--- src/rtl/mem_store_buffer.sv ---
// Store buffer between MEM and data_memory; load forwarding enabled by MEM_STORE_BUFFER_FORWARD_EN.
// Latency: a store pushed at edge N may drain in cycle N+1; ld_hit and dm_* are combinational.
// Backpressure: st_ready drops when full or draining; loads own the memory port while dm_busy is high.
module mem_store_buffer #(
    parameter int DEPTH = 4,
    parameter int AW    = 32,
    parameter int DW    = 32
) (
    input  logic                   clk,
    input  logic                   reset,
    input  logic                   st_valid,
    input  logic [AW-1:0]          st_addr,
    input  logic [DW-1:0]          st_data,
    output logic                   st_ready,
    input  logic                   ld_valid,
    input  logic [AW-1:0]          ld_addr,
    output logic                   ld_hit,
    output logic [DW-1:0]          ld_fwd_data,
    output logic                   stall,
    input  logic                   dm_busy,
    output logic                   dm_mem_write,
    output logic [AW-1:0]          dm_address,
    output logic [DW-1:0]          dm_write_data,
    input  logic                   drain,
    output logic                   drain_done,
    output logic                   empty,
    output logic [$clog2(DEPTH):0] count
);
    localparam int IW = $clog2(DEPTH);
    localparam int PW = IW + 1;

    typedef enum logic {RUN, DRAIN} state_t;

    state_t            state_q;
    logic              drain_done_q;
    logic [PW-1:0]     head_q, head_d, tail_q, tail_d;
    logic [PW-1:0]     count_d;
    logic [DEPTH-1:0]  valid_q, valid_d;
    logic [AW-1:0]     addr_q [DEPTH];
    logic [AW-1:0]     addr_d [DEPTH];
    logic [DW-1:0]     data_q [DEPTH];
    logic [DW-1:0]     data_d [DEPTH];
    logic              full, push, pop, ld_block;
    logic              match_any;
    logic [IW-1:0]     scan_idx;

    // Wrap bit distinguishes full from empty when the index bits coincide.
    assign full  = (head_q[PW-1] != tail_q[PW-1]) && (head_q[IW-1:0] == tail_q[IW-1:0]);
    assign empty = (head_q == tail_q);
    assign count = tail_q - head_q;

    assign st_ready     = !full && (state_q == RUN);
    assign push         = st_valid && st_ready;
    assign dm_mem_write = !empty && !dm_busy;
    assign pop          = dm_mem_write;

    assign dm_address    = addr_q[head_q[IW-1:0]];
    assign dm_write_data = data_q[head_q[IW-1:0]];
    assign drain_done    = drain_done_q;

    always_comb begin
        head_d  = head_q;
        tail_d  = tail_q;
        valid_d = valid_q;
        addr_d  = addr_q;
        data_d  = data_q;
        if (pop) begin
            valid_d[head_q[IW-1:0]] = 1'b0;
            head_d                  = head_q + PW'(1);
        end
        if (push) begin
            valid_d[tail_q[IW-1:0]] = 1'b1;
            addr_d[tail_q[IW-1:0]]  = st_addr;
            data_d[tail_q[IW-1:0]]  = st_data;
            tail_d                  = tail_q + PW'(1);
        end
        count_d = tail_d - head_d;
    end

    always_ff @(posedge clk or posedge reset) begin
        if (reset) begin
            head_q  <= '0;
            tail_q  <= '0;
            valid_q <= '0;
            addr_q  <= '{default: '0};
            data_q  <= '{default: '0};
        end else begin
            head_q  <= head_d;
            tail_q  <= tail_d;
            valid_q <= valid_d;
            addr_q  <= addr_d;
            data_q  <= data_d;
        end
    end

    always_ff @(posedge clk or posedge reset) begin
        if (reset) begin
            state_q      <= RUN;
            drain_done_q <= 1'b0;
        end else begin
            drain_done_q <= 1'b0;
            case (state_q)
                RUN: begin
                    if (drain) begin
                        if (empty) drain_done_q <= 1'b1;
                        else       state_q      <= DRAIN;
                    end
                end
                DRAIN: begin
                    if (count_d == '0) begin
                        state_q      <= RUN;
                        drain_done_q <= 1'b1;
                    end
                end
                default: state_q <= RUN;
            endcase
        end
    end

`ifdef MEM_STORE_BUFFER_FORWARD_EN
    logic [DW-1:0] fwd_data;

    // Scan oldest to youngest so the entry nearest tail overrides older matches.
    always_comb begin
        match_any = 1'b0;
        fwd_data  = '0;
        scan_idx  = '0;
        for (int i = 0; i < DEPTH; i++) begin
            scan_idx = head_q[IW-1:0] + IW'(i);
            if (valid_q[scan_idx] && (addr_q[scan_idx] == ld_addr)) begin
                match_any = 1'b1;
                fwd_data  = data_q[scan_idx];
            end
        end
    end

    assign ld_hit      = ld_valid && match_any;
    assign ld_fwd_data = ld_hit ? fwd_data : '0;
    assign ld_block    = 1'b0;
`else
    always_comb begin
        match_any = 1'b0;
        scan_idx  = '0;
        for (int i = 0; i < DEPTH; i++) begin
            scan_idx = IW'(i);
            if (valid_q[scan_idx] && (addr_q[scan_idx] == ld_addr)) match_any = 1'b1;
        end
    end

    // Without forwarding a matching load must wait until the store reaches memory.
    assign ld_hit      = 1'b0;
    assign ld_fwd_data = '0;
    assign ld_block    = ld_valid && match_any;
`endif

    assign stall = (st_valid && !st_ready) || (ld_valid && st_valid) || ld_block;

endmodule

--- config.mk ---
export PLATFORM = ihp-sg13g2
export DESIGN_NAME = mem_store_buffer
export DESIGN_NICKNAME = d
export VERILOG_FILES = /design/src/rtl/mem_store_buffer.sv
export SDC_FILE = /design/constraint.sdc
export NUM_CORES = 1
export LEC_CHECK = 0
export BUFFER_PORTS_ARGS = -buffer_cell sg13g2_buf_4
export CAP_MARGIN = 20
export CORE_UTILIZATION = 52
export CTS_BUF_LIST = sg13g2_buf_8 sg13g2_buf_16
export CTS_CLUSTER_DIAMETER = 200
export DETAILED_ROUTE_END_ITERATION = 8
export PLACE_DENSITY = 0.85
export SETUP_SLACK_MARGIN = 0.1
export SYNTH_ARGS = -nofsm -noshare
export SYNTH_HDL_FRONTEND = slang
export SYNTH_SLANG_ARGS = --single-unit
export TNS_END_PERCENT = 100
--- constraint.sdc ---
create_clock -name clk -period 5.54 [get_ports clk]
set_input_delay 0.554 -clock clk [delete_from_list [all_inputs] [get_ports clk]]
set_output_delay 0.554 -clock clk [all_outputs]
set_load 0.03 [all_outputs]
==> impl_metrics.json, run 1 <==
{
  "synth_area_leaders": "dfrbpq_1 53%, mux2_1 19%, mux4_1 9.9%",
  "initial_core_util_pct": 52.6,
  "max_slew_margin_pct": 83.7,
  "powerDensity_nw_per_um2": 316,
  "grt_pass1_vias": 9166,
  "synthesis.area_um2": 24600,
  "antenna_left": 0,
  "cp-start-kind": "register",
  "overflow": 0,
  "setup-violations-final": 0,
  "power_leakage_uw": 1.38,
  "clock_skew_ns": 0.00882,
  "hold_viol_final": 0,
  "fin_crit_sh_pct": 48.5,
  "ys_ff_latch": 268,
  "rows": 57,
  "grt_use_total_pct": 9.90,
  "fin_setup_tns_ns": 0,
  "status": "completed",
  "gp_congestion": 0.532,
  "grt_pass1_wl_um": 72700,
  "r2r_cells": 11,
  "die_w_um": 253,
  "hold_buffers": 0,
  "drive_gt1_share_pct": 19.3,
  "place_area_um2": 26800,
  "wl_um": 48600,
  "cp_common_cell": "buf_1",
  "port_buffers": 173,
  "die_area_um2": 63800,
  "instances_no_fill": 1198,
  "htree_levels": 3,
  "wl_per_cell_um": 40.6,
  "drv_slew": 0,
  "post-dp-hpwl_um": 38100,
  "crit_chain": "buf_1 > buf_1 > buf_1 > buf_1 > mux4_1 > buf_4",
  "cpMaxStageDelayCell": "mux4_1",
  "syn_area_per_cell_um2": 26.5,
  "yosysSeqAreaShare_pct": 53.4,
  "yosysTopAreaCell": "dfrbpq_1",
  "nFillCells": 2099,
  "first_pass_iters": 4,
  "tightestPinTransition_ns": 0.408,
  "path_class": "register to primary output",
  "holdPathStages": 1,
  "syn_inst": 927,
  "root_buffer": "buf_8",
  "clock-sinks": 268,
  "crit_path_max_fanout": 8,
  "die_h_um": 253,
  "vdd_drop_max_mv": 2.57,
  "pin_count": 207,
  "grt_max_degree": 9,
  "coreArea_um2": 46700,
  "place_inst": 1148,
  "post_cts_resized": 0,
  "finalCriticalPeriod_ns": 2.68,
  "critPathCaptureType": "primary output",
  "drt_iter0_markers": 438,
  "rsz0062_at_grt": "no",
  "cp.arrival_ns": 2.13,
  "vias_per_cell": 6.85,
  "drc": 0,
  "synthDistinctLibCells": 34,
  "timing.fmax_ghz": 0.372,
  "yosysWarnings": 1,
  "cts_tree": "done",
  "final_area_um2": 28800,
  "diodes": 0,
  "clkTransAtPathRegs_ns": 0.03,
  "syn_to_final_growth_pct": 17.0,
  "hold_path.class": "register to register",
  "vias": 8204,
  "post-cts-setup-buffer-count": 0,
  "drv_fanout": 0,
  "nets": 1295,
  "synth_top_area_share_pct": 53.4,
  "max_stage_delay_ns": 0.32,
  "antenna_found_initial": 0,
  "clk_latency_ns": 0.30,
  "cts_buffer_depth": 3,
  "max_cap_viol_count": 0,
  "taps": 0,
  "cp.required_ns": 4.99,
  "cts_buffers": 43
}
==> placed cells by master (no fill, tap or decap) <==
master,instances
nor4_1,30
nor3_2,2
nor2b_1,6
a21o_2,1
tielo,33
a21o_1,2
nand2b_1,9
and3_1,1
and3_2,1
xnor2_1,10
nand3_1,6
inv_4,2
nor2_2,1
o21ai_1,7
nor2_1,5
nand2_1,4
nor2b_2,2
mux4_1,64
mux2_1,256
nand4_1,7
a21oi_1,5
buf_4,173
nor3_1,10
dfrbpq_1,268
xor2_1,121
nand3b_1,1
inv_1,13
buf_8,9
a221oi_1,1
buf_16,40
buf_1,103
a22oi_1,2
and2_1,3
==> layout make-up <==
class	instances	area (µm²)	area share, %
Multi-Input combinational cell	557	10100	34.9
Tie cell	33	240	0.832
Sequential cell	268	13100	45.6
Clock inverter	1	10.9	0.0378
Clock buffer	49	2030	7.04
Timing Repair Buffer	276	3260	11.3
Inverter	14	81.6	0.284
==> layer usage <==
metal	GRT usage, %	vias to the layer above	share of wire, %	routed length, µm
Metal2	24.7	3937	53	25800
Metal3	15.7	143	45	21800
Metal4	0.183	0	2.1	1040
Metal1	-	4124	-	-
Metal5	0	-	0	0
==> registers in the layout (all words and copies together), names as in the netlist <==
name	cells
addr_q	128
data_q	128
valid_q	4
head_q	3
tail_q	3
drain_done	1
state_q	1
==> power by group <==
group          total (µW)  internal (µW)  switching [µW]
clock                1750           1170             582
combinational        3080           1700            1380
sequential           4280           3840             437
total                9110           6700            2400
==> synthesized netlist by cell type <==
cell,count
a21o_1,2
a21o_2,1
a21oi_1,5
a221oi_1,1
a22oi_1,2
and2_1,3
and3_1,1
and3_2,1
buf_1,54
buf_16,12
buf_2,3
buf_4,6
buf_8,12
dfrbpq_1,268
inv_1,13
inv_4,1
mux2_1,256
mux4_1,64
nand2_1,4
nand2b_1,9
nand3_1,6
nand3b_1,1
nand4_1,7
nor2_1,5
nor2_2,1
nor2b_1,6
nor2b_2,2
nor3_1,10
nor3_2,2
nor4_1,30
o21ai_1,7
tielo,1
xnor2_1,10
xor2_1,121
==> through the flow <==
step | hold WS, ns | setup slack [ns] | util [%] | total power, µW
floorplan | 0.273 | 0.253 | - | 6350
global placement | 0.301 | 3.14 | 57.3 | 7310
detailed placement | 0.309 | 2.98 | 57.3 | 7360
CTS | 0.317 | 2.82 | 61.6 | 9130
global route | 0.321 | 2.72 | 61.6 | 9430
finish | 0.314 | 2.86 | 61.6 | 9110
==> path summary, 6_finish.rpt <==
path	startpoint	endpoint	slack [ns]
worst max-delay path	head_q[1]	dm_address[27]	2.86
max in group asynchronous	reset	data_q[37]	3.63
worst min register to register	data_q[55]	data_q[55]	0.31
worst min-delay path	data_q[55]	data_q[55]	0.31
min in group asynchronous	reset	data_q[120]	0.58
worst max register to register	tail_q[0]	data_q[95]	2.95
==> worst max-delay path, delay by kind of cell (launching register included) <==
family	cells	cell delay (ns)
flops	1	0.25
buf+inv	5	1.25
mux	1	0.32
==> logic make-up (layout without fill, tap and decap cells) <==
| kind of cell | after synthesis | after routing | synth area share, % |
|---|---|---|---|
| flip-flops | 268 | 268 | 53.4 |
| buffers and inverters | 101 | 340 | 5.75 |
| AO/OA/AOI/OAI | 18 | 18 | 0.752 |
| other | 1 | 33 | 0.0295 |
| XOR/XNOR | 131 | 131 | 7.73 |
| multiplexers | 320 | 320 | 28.8 |
| AND/OR/NAND/NOR | 88 | 88 | 3.59 |
Note: power is estimated with default switching activity, not from simulation.
==> run 2, diff against run 1 <==
==> constraint.sdc (replaced) <==
create_clock -name clk -period 2.2 [get_ports clk]
set_input_delay 0.22 -clock clk [delete_from_list [all_inputs] [get_ports clk]]
set_output_delay 0.22 -clock clk [all_outputs]
set_load 0.03 [all_outputs]
==> run 2 against run 1 <==
Compared with the run above: hold slack worse by 0.20 ns; utilization increased by 0.41 points; cell count is 1.4% higher; register-to-register slack worse by 2.6 ns; die area unchanged; count of clock-buffer cells in the layout unchanged; flip-flop and latch count unchanged; worst setup slack got worse by 2.6 ns; via count grew 2.1%; critical path type unchanged; critical endpoint is now dm_write_data[25]; largest cell class unchanged; highest routed layer is now Metal5.
==> impl_metrics.json, run 2 (synthesized netlist as in run 1, its figures left out) <==
{
  "first_pass_iters": 5,
  "power_leakage_uw": 1.37,
  "instances_no_fill": 1215,
  "overflow": 0,
  "metal4_length_um": 1490,
  "hold_path.class": "primary input to register",
  "cts_buffers": 43,
  "intPower_uw": 16900,
  "max_stage_delay_ns": 0.30,
  "crit_chain": "buf_1 > buf_1 > buf_1 > mux4_1 > buf_4",
  "diodes": 0,
  "pin_count": 207,
  "htree_levels": 3,
  "vdd_drop_max_mv": 8.86,
  "p_comb_share_pct": 33.9,
  "syn_to_final_growth_pct": 17.8,
  "cp_num_buf_inv": 4,
  "r2r_end": "data_q[62]",
  "grt_pass1_vias": 9091,
  "metal2Wirelength_um": 26100,
  "antenna_found_initial": 0,
  "rows": 57,
  "cp.arrival_ns": 1.73,
  "rsz0062_at_grt": "no",
  "initial_core_util_pct": 52.6,
  "taps": 0,
  "fin_crit_sh_pct": 88.8,
  "die_w_um": 253,
  "gp_congestion": 0.523,
  "drc": 0,
  "max_slew_margin_pct": 83.2,
  "crit_path_max_fanout": 8,
  "grt_use_total_pct": 9.90,
  "clk_latency_ns": 0.30,
  "post-dp-hpwl_um": 38400,
  "place_inst": 1165,
  "fin_util_pct": 62.0,
  "die_h_um": 253,
  "cts_tree": "done",
  "reg2reg_setup_slack_ns": 0.35,
  "cp_common_cell": "buf_1",
  "max_cap_viol_count": 0,
  "wl_per_cell_um": 40.4,
  "whs_ns": 0.118,
  "port_buffers": 173,
  "critPathCaptureType": "primary output",
  "cts_buffer_depth": 3,
  "timing.fmax_ghz": 0.512,
  "r2r_start": "head_q[0]",
  "min_to": "state_q",
  "vias_per_cell": 6.89,
  "root_buffer": "buf_8",
  "path_delay_family": "buffers and inverters",
  "r2r_cells": 8,
  "finalCriticalPeriod_ns": 1.95,
  "cpMaxStageDelayCell": "buf_1",
  "grt_max_degree": 9,
  "cp.required_ns": 1.98,
  "hold_buffers": 0,
  "die_area_um2": 63800,
  "nets": 1312,
  "holdPathStages": 3,
  "clkPwrFrac_pct": 19.2,
  "hold_viol_final": 0,
  "powerDensity_nw_per_um2": 792,
  "seqPwrFrac_pct": 46.9,
  "wl_um": 49100,
  "status": "completed",
  "reg_top3": "addr_q: 128 flops, data_q: 128 flops, valid_q: 4 flops",
  "drv_fanout": 0,
  "final_common_cell": "dfrbpq_1",
  "path_class": "register to primary output",
  "switchingPower_uw": 6060,
  "drt_iter0_markers": 470,
  "drv_slew": 0,
  "fin_setup_tns_ns": 0,
  "vias": 8375,
  "clkTransAtPathRegs_ns": 0.02,
  "layout_common_cells": "268 x dfrbpq_1, 256 x mux2_1, 173 x buf_4, 121 x xor2_1, 100 x buf_1",
  "wl_metal3_um": 21400,
  "drive_gt1_share_pct": 20.8,
  "cp-start-kind": "register",
  "power_switching_share_pct": 26.4,
  "coreArea_um2": 46700,
  "clock-sinks": 268,
  "antenna_left": 0,
  "setup-violations-final": 0,
  "grt_pass1_wl_um": 72500,
  "hp-start": "drain",
  "clock_skew_ns": 0.00733,
  "tightestPinTransition_ns": 0.421
}
[run 2: cell types whose count changed in the layout (fill, tap and decap cells not counted), sizes merged]
cell	delta
buf	+17
[run 2: metrics by stage]
step           cell area, µm²  setup slack (ns)  total power [µW]
3_5_place_dp            26900             0.387             18600
5_1_grt                 29000             0.131             23700
3_3_place_gp            26900             0.428             18400
6_report                29000             0.246             23000
4_1_cts                 29000             0.106             23000
2_1_floorplan           24800             0.465             15900
[run 2: power groups by stage]
stage	Clock, µW	Combinational (µW)	Sequential [µW]
CTS	4400	7840	10800
floorplan	0	5470	10400
global route	4570	8240	10900
detailed placement	0	7790	10800
global placement	0	7710	10700
finish	4410	7790	10800
[run 2: worst max-delay path by stage]
stage	startpoint	end	cells after the start
floorplan	tail_q[0]	addr_q[65]	10
global placement	tail_q[0]	data_q[53]	8
detailed placement	head_q[0]	dm_write_data[11]	5
CTS	head_q[0]	dm_address[25]	5
global route	head_q[0]	dm_address[20]	5
finish	head_q[1]	dm_write_data[25]	5
[run 2: tightest hold or removal path, delay by kind of cell]
family	cells	cell delay [ns]
simple gates	1	0.04
buf+inv	1	0.06
compound gates	1	0.05
[run 2: metal layers]
metal,vias to the layer above,part of all wire (%),global-route usage (%)
Metal1,4154,-,-
Metal2,4009,53,24.9
Metal3,210,44,15.5
Metal4,2,3.0,0.169
Metal5,-,0.12,0
[run 2: final cells by class]
class / count / area, µm²
inverter: 14 / 87.1
multi-input combinational: 557 / 10100
sequential: 268 / 13100
clock inverter: 1 / 10.9
timing repair buffer: 293 / 3430
tie: 33 / 240
clock buffer: 49 / 2030
fill: 2077 / 17800
[run 2: what timing repair did]
action	CTS	global route
setup buffers	0	0
pin swaps	0	0
gates resized for setup	3	3
endpoints found under the setup margin	12	11
